## config.mk

```make
export PLATFORM = ihp-sg13g2
export DESIGN_NAME = ctrl_ws
export DESIGN_NICKNAME = d
export VERILOG_FILES = /design/src/rtl/ctrl_ws.sv
export SDC_FILE = /design/constraint.sdc
export NUM_CORES = 1
export LEC_CHECK = 0
export BUFFER_PORTS_ARGS = -buffer_cell sg13g2_buf_1
export CAP_MARGIN = 10
export CORE_AREA = 35 35 98 101
export CTS_BUF_LIST = sg13g2_buf_8
export DETAILED_ROUTE_END_ITERATION = 16
export DIE_AREA = 0 0 133 136
export PLACE_DENSITY_LB_ADDON = 0.05
export REMOVE_ABC_BUFFERS = 1
export SYNTH_ARGS = -nofsm -noshare
export SYNTH_HDL_FRONTEND = slang
export SYNTH_SLANG_ARGS = --single-unit
```

## constraint.sdc

```tcl
create_clock -name clk -period 0.9 [get_ports clk]
set_input_delay 0.09 -clock clk [delete_from_list [all_inputs] [get_ports clk]]
set_output_delay 0.09 -clock clk [all_outputs]
set_load 0.02 [all_outputs]
```

## src/rtl/ctrl_ws.sv

```systemverilog
// Multi-cycle SISC control FSM with early exit for branches/NOOP and a memory ready handshake.
// Optional memory timeout into HALT is compiled in with `define CTRL_TIMEOUT_EN.
module ctrl_ws #(
  parameter int unsigned FLAG_W   = 4,
  parameter int unsigned WAIT_MAX = 16,
  parameter int unsigned WAIT_W   = 5
) (
  input  logic              clk,
  input  logic              rst_f,
  input  logic [3:0]        opcode,
  input  logic [FLAG_W-1:0] mm,
  input  logic [FLAG_W-1:0] stat,
  input  logic              mem_rdy,
  output logic              mem_req,
  output logic              dm_we,
  output logic              ir_load,
  output logic              pc_write,
  output logic              pc_sel,
  output logic              br_sel,
  output logic              pc_rst,
  output logic              rf_we,
  output logic              wb_sel,
  output logic              rb_sel,
  output logic [1:0]        alu_op,
  output logic              halted,
  output logic              err
);

  localparam logic [3:0] OpNoop = 4'd0;
  localparam logic [3:0] OpLod  = 4'd1;
  localparam logic [3:0] OpStr  = 4'd2;
  localparam logic [3:0] OpBra  = 4'd4;
  localparam logic [3:0] OpBrr  = 4'd5;
  localparam logic [3:0] OpBne  = 4'd6;
  localparam logic [3:0] OpBnr  = 4'd7;
  localparam logic [3:0] OpAlu  = 4'd8;
  localparam logic [3:0] OpHlt  = 4'd15;

  typedef enum logic [2:0] {
    StStart0, StStart1, StFetch, StDecode, StExecute, StMem, StWriteback, StHalt
  } state_e;

  state_e r_state, w_state_next;
  logic   r_err, w_err_set;
  logic   w_mask_zero, w_alu_imm, w_timeout;

  assign w_mask_zero = ~|(stat & mm);
  assign w_alu_imm   = (mm == FLAG_W'(8));

`ifdef CTRL_TIMEOUT_EN
  logic [WAIT_W-1:0] r_wait_cnt, w_wait_cnt_next;
  logic              w_waiting;

  assign w_waiting = ((r_state == StFetch) || (r_state == StMem)) && !mem_rdy;
  assign w_timeout = w_waiting && (r_wait_cnt == WAIT_W'(WAIT_MAX - 1));

  // Any cycle that is not a continuing wait leaves the counter at zero.
  always_comb begin
    w_wait_cnt_next = '0;
    if (w_waiting && !w_timeout) w_wait_cnt_next = r_wait_cnt + 1'b1;
  end

  always_ff @(posedge clk) begin
    if (!rst_f) r_wait_cnt <= '0;
    else        r_wait_cnt <= w_wait_cnt_next;
  end
`else
  logic w_unused_cfg;
  assign w_unused_cfg = ^{WAIT_MAX[0], WAIT_W[0]};
  assign w_timeout    = 1'b0;
`endif

  always_ff @(posedge clk) begin
    if (!rst_f) begin
      r_state <= StStart0;
      r_err   <= 1'b0;
    end else begin
      r_state <= w_state_next;
      if (w_err_set) r_err <= 1'b1;
    end
  end

  always_comb begin
    w_state_next = r_state;
    w_err_set    = 1'b0;
    mem_req      = 1'b0;
    dm_we        = 1'b0;
    ir_load      = 1'b0;
    pc_write     = 1'b0;
    pc_sel       = 1'b0;
    br_sel       = 1'b0;
    pc_rst       = 1'b0;
    rf_we        = 1'b0;
    wb_sel       = 1'b0;
    rb_sel       = 1'b0;
    alu_op       = 2'b10;
    halted       = 1'b0;
    err          = r_err;

    unique case (r_state)
      StStart0: begin
        pc_rst       = 1'b1;
        w_state_next = StStart1;
      end
      StStart1: begin
        pc_rst       = 1'b1;
        w_state_next = StFetch;
      end
      StFetch: begin
        mem_req = 1'b1;
        if (mem_rdy) begin
          ir_load      = 1'b1;
          pc_write     = 1'b1;
          w_state_next = StDecode;
        end else if (w_timeout) begin
          w_state_next = StHalt;
          w_err_set    = 1'b1;
        end
      end
      StDecode: begin
        case (opcode)
          OpNoop: w_state_next = StFetch;
          OpBra, OpBrr, OpBne, OpBnr: begin
            w_state_next = StFetch;
            // BNE/BNR branch on a clear masked status, BRA/BRR on a set one.
            if (((opcode == OpBne) || (opcode == OpBnr)) ? w_mask_zero : !w_mask_zero) begin
              pc_write = 1'b1;
              pc_sel   = 1'b1;
              br_sel   = (opcode == OpBra) || (opcode == OpBne);
            end
          end
          OpLod, OpStr, OpAlu: w_state_next = StExecute;
          OpHlt: w_state_next = StHalt;
          default: begin
            w_state_next = StHalt;
            w_err_set    = 1'b1;
          end
        endcase
      end
      StExecute: begin
        if (opcode == OpAlu) begin
          alu_op       = w_alu_imm ? 2'b01 : 2'b00;
          w_state_next = StWriteback;
        end else begin
          alu_op       = 2'b01;
          w_state_next = StMem;
        end
      end
      StMem: begin
        mem_req = 1'b1;
        alu_op  = 2'b01;
        dm_we   = (opcode == OpStr);
        if (mem_rdy) begin
          w_state_next = (opcode == OpStr) ? StFetch : StWriteback;
        end else if (w_timeout) begin
          w_state_next = StHalt;
          w_err_set    = 1'b1;
        end
      end
      StWriteback: begin
        rf_we        = 1'b1;
        rb_sel       = 1'b1;
        w_state_next = StFetch;
        if (opcode == OpAlu) alu_op = w_alu_imm ? 2'b01 : 2'b00;
        else                 wb_sel = 1'b1;
      end
      StHalt: halted = 1'b1;
    endcase

    // Reset is synchronous, so the present state may be stale while rst_f is low.
    if (!rst_f) begin
      mem_req  = 1'b0;
      dm_we    = 1'b0;
      ir_load  = 1'b0;
      pc_write = 1'b0;
      pc_sel   = 1'b0;
      br_sel   = 1'b0;
      pc_rst   = 1'b1;
      rf_we    = 1'b0;
      wb_sel   = 1'b0;
      rb_sel   = 1'b0;
      alu_op   = 2'b10;
      halted   = 1'b0;
      err      = 1'b0;
    end
  end

endmodule

```

==> summary.txt <==
Via count -> 664
Max-fanout violation count -> 0
Startpoint Class -> register
Initial core utilization -> 25.29%
Tmin final -> 0.9459 ns
Total negative slack -> -0.1231 ns
Global route overflow -> 0
Fin crit share -> 105.1%
CTS tree -> built
Metal2 wire length -> 2039 microns
H-tree levels -> 1
Via/cell ratio -> 4.955
Status -> finished with violations
R2R setup slack -> 0.05 ns
Yosys cell types -> 30
Root buf cell -> buf_8
Final ANT Viol Nets -> 0
Final setup fails -> 5
Fraction of the yosys area taken by sequential cells -> 20.38%
Tot Pwr -> 0.8209 mW
Metal3 routed WL -> 1244 microns
WS Path Type -> register to output port
Clk_skew -> 0.0001816 ns
Clock Pin Slew Worst Setup and Hold Paths -> 0.02 ns
Hold_ws -> 0.2847 ns
# DRC -> 0
Tot GR Track Use -> 2.430%
Port Buf Inserts -> 28
Die H -> 136 microns
HPWL Detailed -> 2906 microns
FMAX -> 1057 MHz
CTS Buf Count -> 3
CTS sink count -> 4
Hold violation count in the final report -> 0
Die area -> 18,090 sq um
RSZ-0062 raised after global routing -> true
CP arrival -> 0.86 ns
Failing checks -> negative setup slack
Top Ports -> 29
Register-to-Register Path Depth -> 5
Final wirelength -> 3284 microns
Slew HR -> 92.31%
First-pass GRT wire length -> 4644 microns
Initial antenna violation count -> 0
Core ar. -> 3803 sq um
Final Max Tran Viols -> 0
Most frequent cells in the layout -> 31 x buf_1, 13 x buf_2, 10 x o21ai_1, 10 x buf_8
Mapped Cells -> 82
Capturing point of the worst reg2reg path -> r_state[1]
Vias in the first global route -> 696
Most common cell after layout, fill and taps aside -> buf_1
DR WL/cell -> 24.51 microns
Share of post-route cells with drive strength above 1 -> 27.61%
Ant diodes -> 0
FF-to-FF Start -> r_state[0]
Well tap count -> 0
Initial DRC Count -> 16
Yosys reg bits -> 4
Mapped Avg Cell Area -> 11.73 sq um
Peak fanout along the critical path -> 4
Die W -> 133 microns
P_leak -> 148.4 nW
Worst IR drop on VDD -> 0.006879 V
Longest Clk Path Bufs -> 2
Row Count -> 16
Routed wl Metal4 -> 0 microns
Largest net degree at the start of global routing -> 9
WP data required -> 0.81 ns
Area grow syn2layout -> 59.62%
Nets@finish -> 151
DRT Pass-1 Iters -> 2
CP Capture Type -> output port
Ys Warns -> 1
Routability cong. -> 0.4890
CP endpoint -> br_sel
Worst Setup SP -> r_state[1]
Hold Crit Class -> register to register
Final setup slack of the worst path -> -0.04591 ns
Max cap viols -> 0
Clk Latency, worst-skew pair -> 0.12 ns
Mapped cell area -> 961.6 sq um
Slew @ Worst Pin -> 0.1928 ns
Pwr Density -> 534.8 nW/um^2
## stage by stage
stage                     instance area, sq um  instances  utilization, %  setup WS [ns]
after floorplan                          914.5         80               -        -0.1682
final                                     1535        134           40.36       -0.04591
after global placement                    1268        128           33.35       -0.01807
after CTS                                 1437        133           37.79       -0.06655
after detailed placement                  1268        128           33.35       -0.02789
after global routing                      1535        134           40.36       -0.09552
## registers in the layout (all words and copies together) (netlist names)
signal   count
r_state      3
r_err        1
## power breakdown
| part | total (mW) | switching [mW] | internal [mW] |
|---|---|---|---|
| sequential | 0.281 | 0.0132 | 0.268 |
| combinational | 0.234 | 0.118 | 0.116 |
| clock | 0.306 | 0.0619 | 0.244 |
| total | 0.821 | 0.193 | 0.628 |
## worst min path at each step
stage	depth (start not counted)	slack, ns	start	end
floorplan	2	0.18	rst_f	r_state[2]
global placement	2	0.28	r_err	r_err
detailed placement	2	0.29	r_err	r_err
CTS	2	0.30	r_err	r_err
global route	2	0.31	r_err	r_err
finish	2	0.28	r_err	r_err
## layout make-up
type	instances	area, sq um
timing repair buffer	51	508.0
sequential	4	199.6
multi-input combinational	65	687.7
tie	4	29.03
inverter	7	39.92
clock buffer	3	70.76
fill	265	2268
## cells in the mapped netlist
cell type,count,area (sq um)
nand3_1,3,27.22
and2_1,6,54.43
nor3_2,1,16.33
nor3_1,3,27.22
o21ai_1,10,90.72
dfrbpq_1,4,196.0
buf_8,1,23.59
nor4_2,1,21.77
xor2_1,1,14.52
buf_4,2,29.03
buf_2,1,9.072
or4_1,1,14.52
mux2_1,1,18.14
and3_2,1,12.70
tiehi,1,7.258
and3_1,1,12.70
or2_1,1,9.072
nand4_1,1,10.89
a21oi_1,5,45.36
nand3b_1,1,12.70
buf_1,1,7.258
a22oi_1,2,21.70
a21o_1,4,50.80
nor4_1,3,32.66
nand2_2,1,10.89
nor2_1,5,36.29
nand2_1,4,29.03
inv_1,7,38.10
nor2b_1,5,45.36
nand2b_1,4,36.29
## metal layers
layer	track usage [%]	vias to the layer above	part of all wire [%]
Metal3	3.420	0	38
Metal1	-	386	-
Metal2	6.694	278	62
Metal4	0	0	0
Metal5	0	-	0
## what timing repair did
item                                   CTS  global route
cloned                                   0             0
gates resized for setup                 20            14
endpoints found under the hold margin    0             0
hold buffers                             0             0
pin swaps                                2             1
setup endpoints to repair               11            13
setup buffers                            2             3
## critical path, cell delays in order (launching register included)
cell	delay, ns
dfrbpq_2	0.21
nand2_2	0.06
nor4_2	0.12
and3_2	0.16
and2_1	0.11
buf_8	0.08
## logic make-up after synthesis
group	share of synthesized area, %
compound gates	21.69
xor+xnor	1.510
buf+inv	11.13
flops	20.38
mux	1.887
other cells	0.7548
simple gates	42.64
Power figures use the tool's default switching activity.
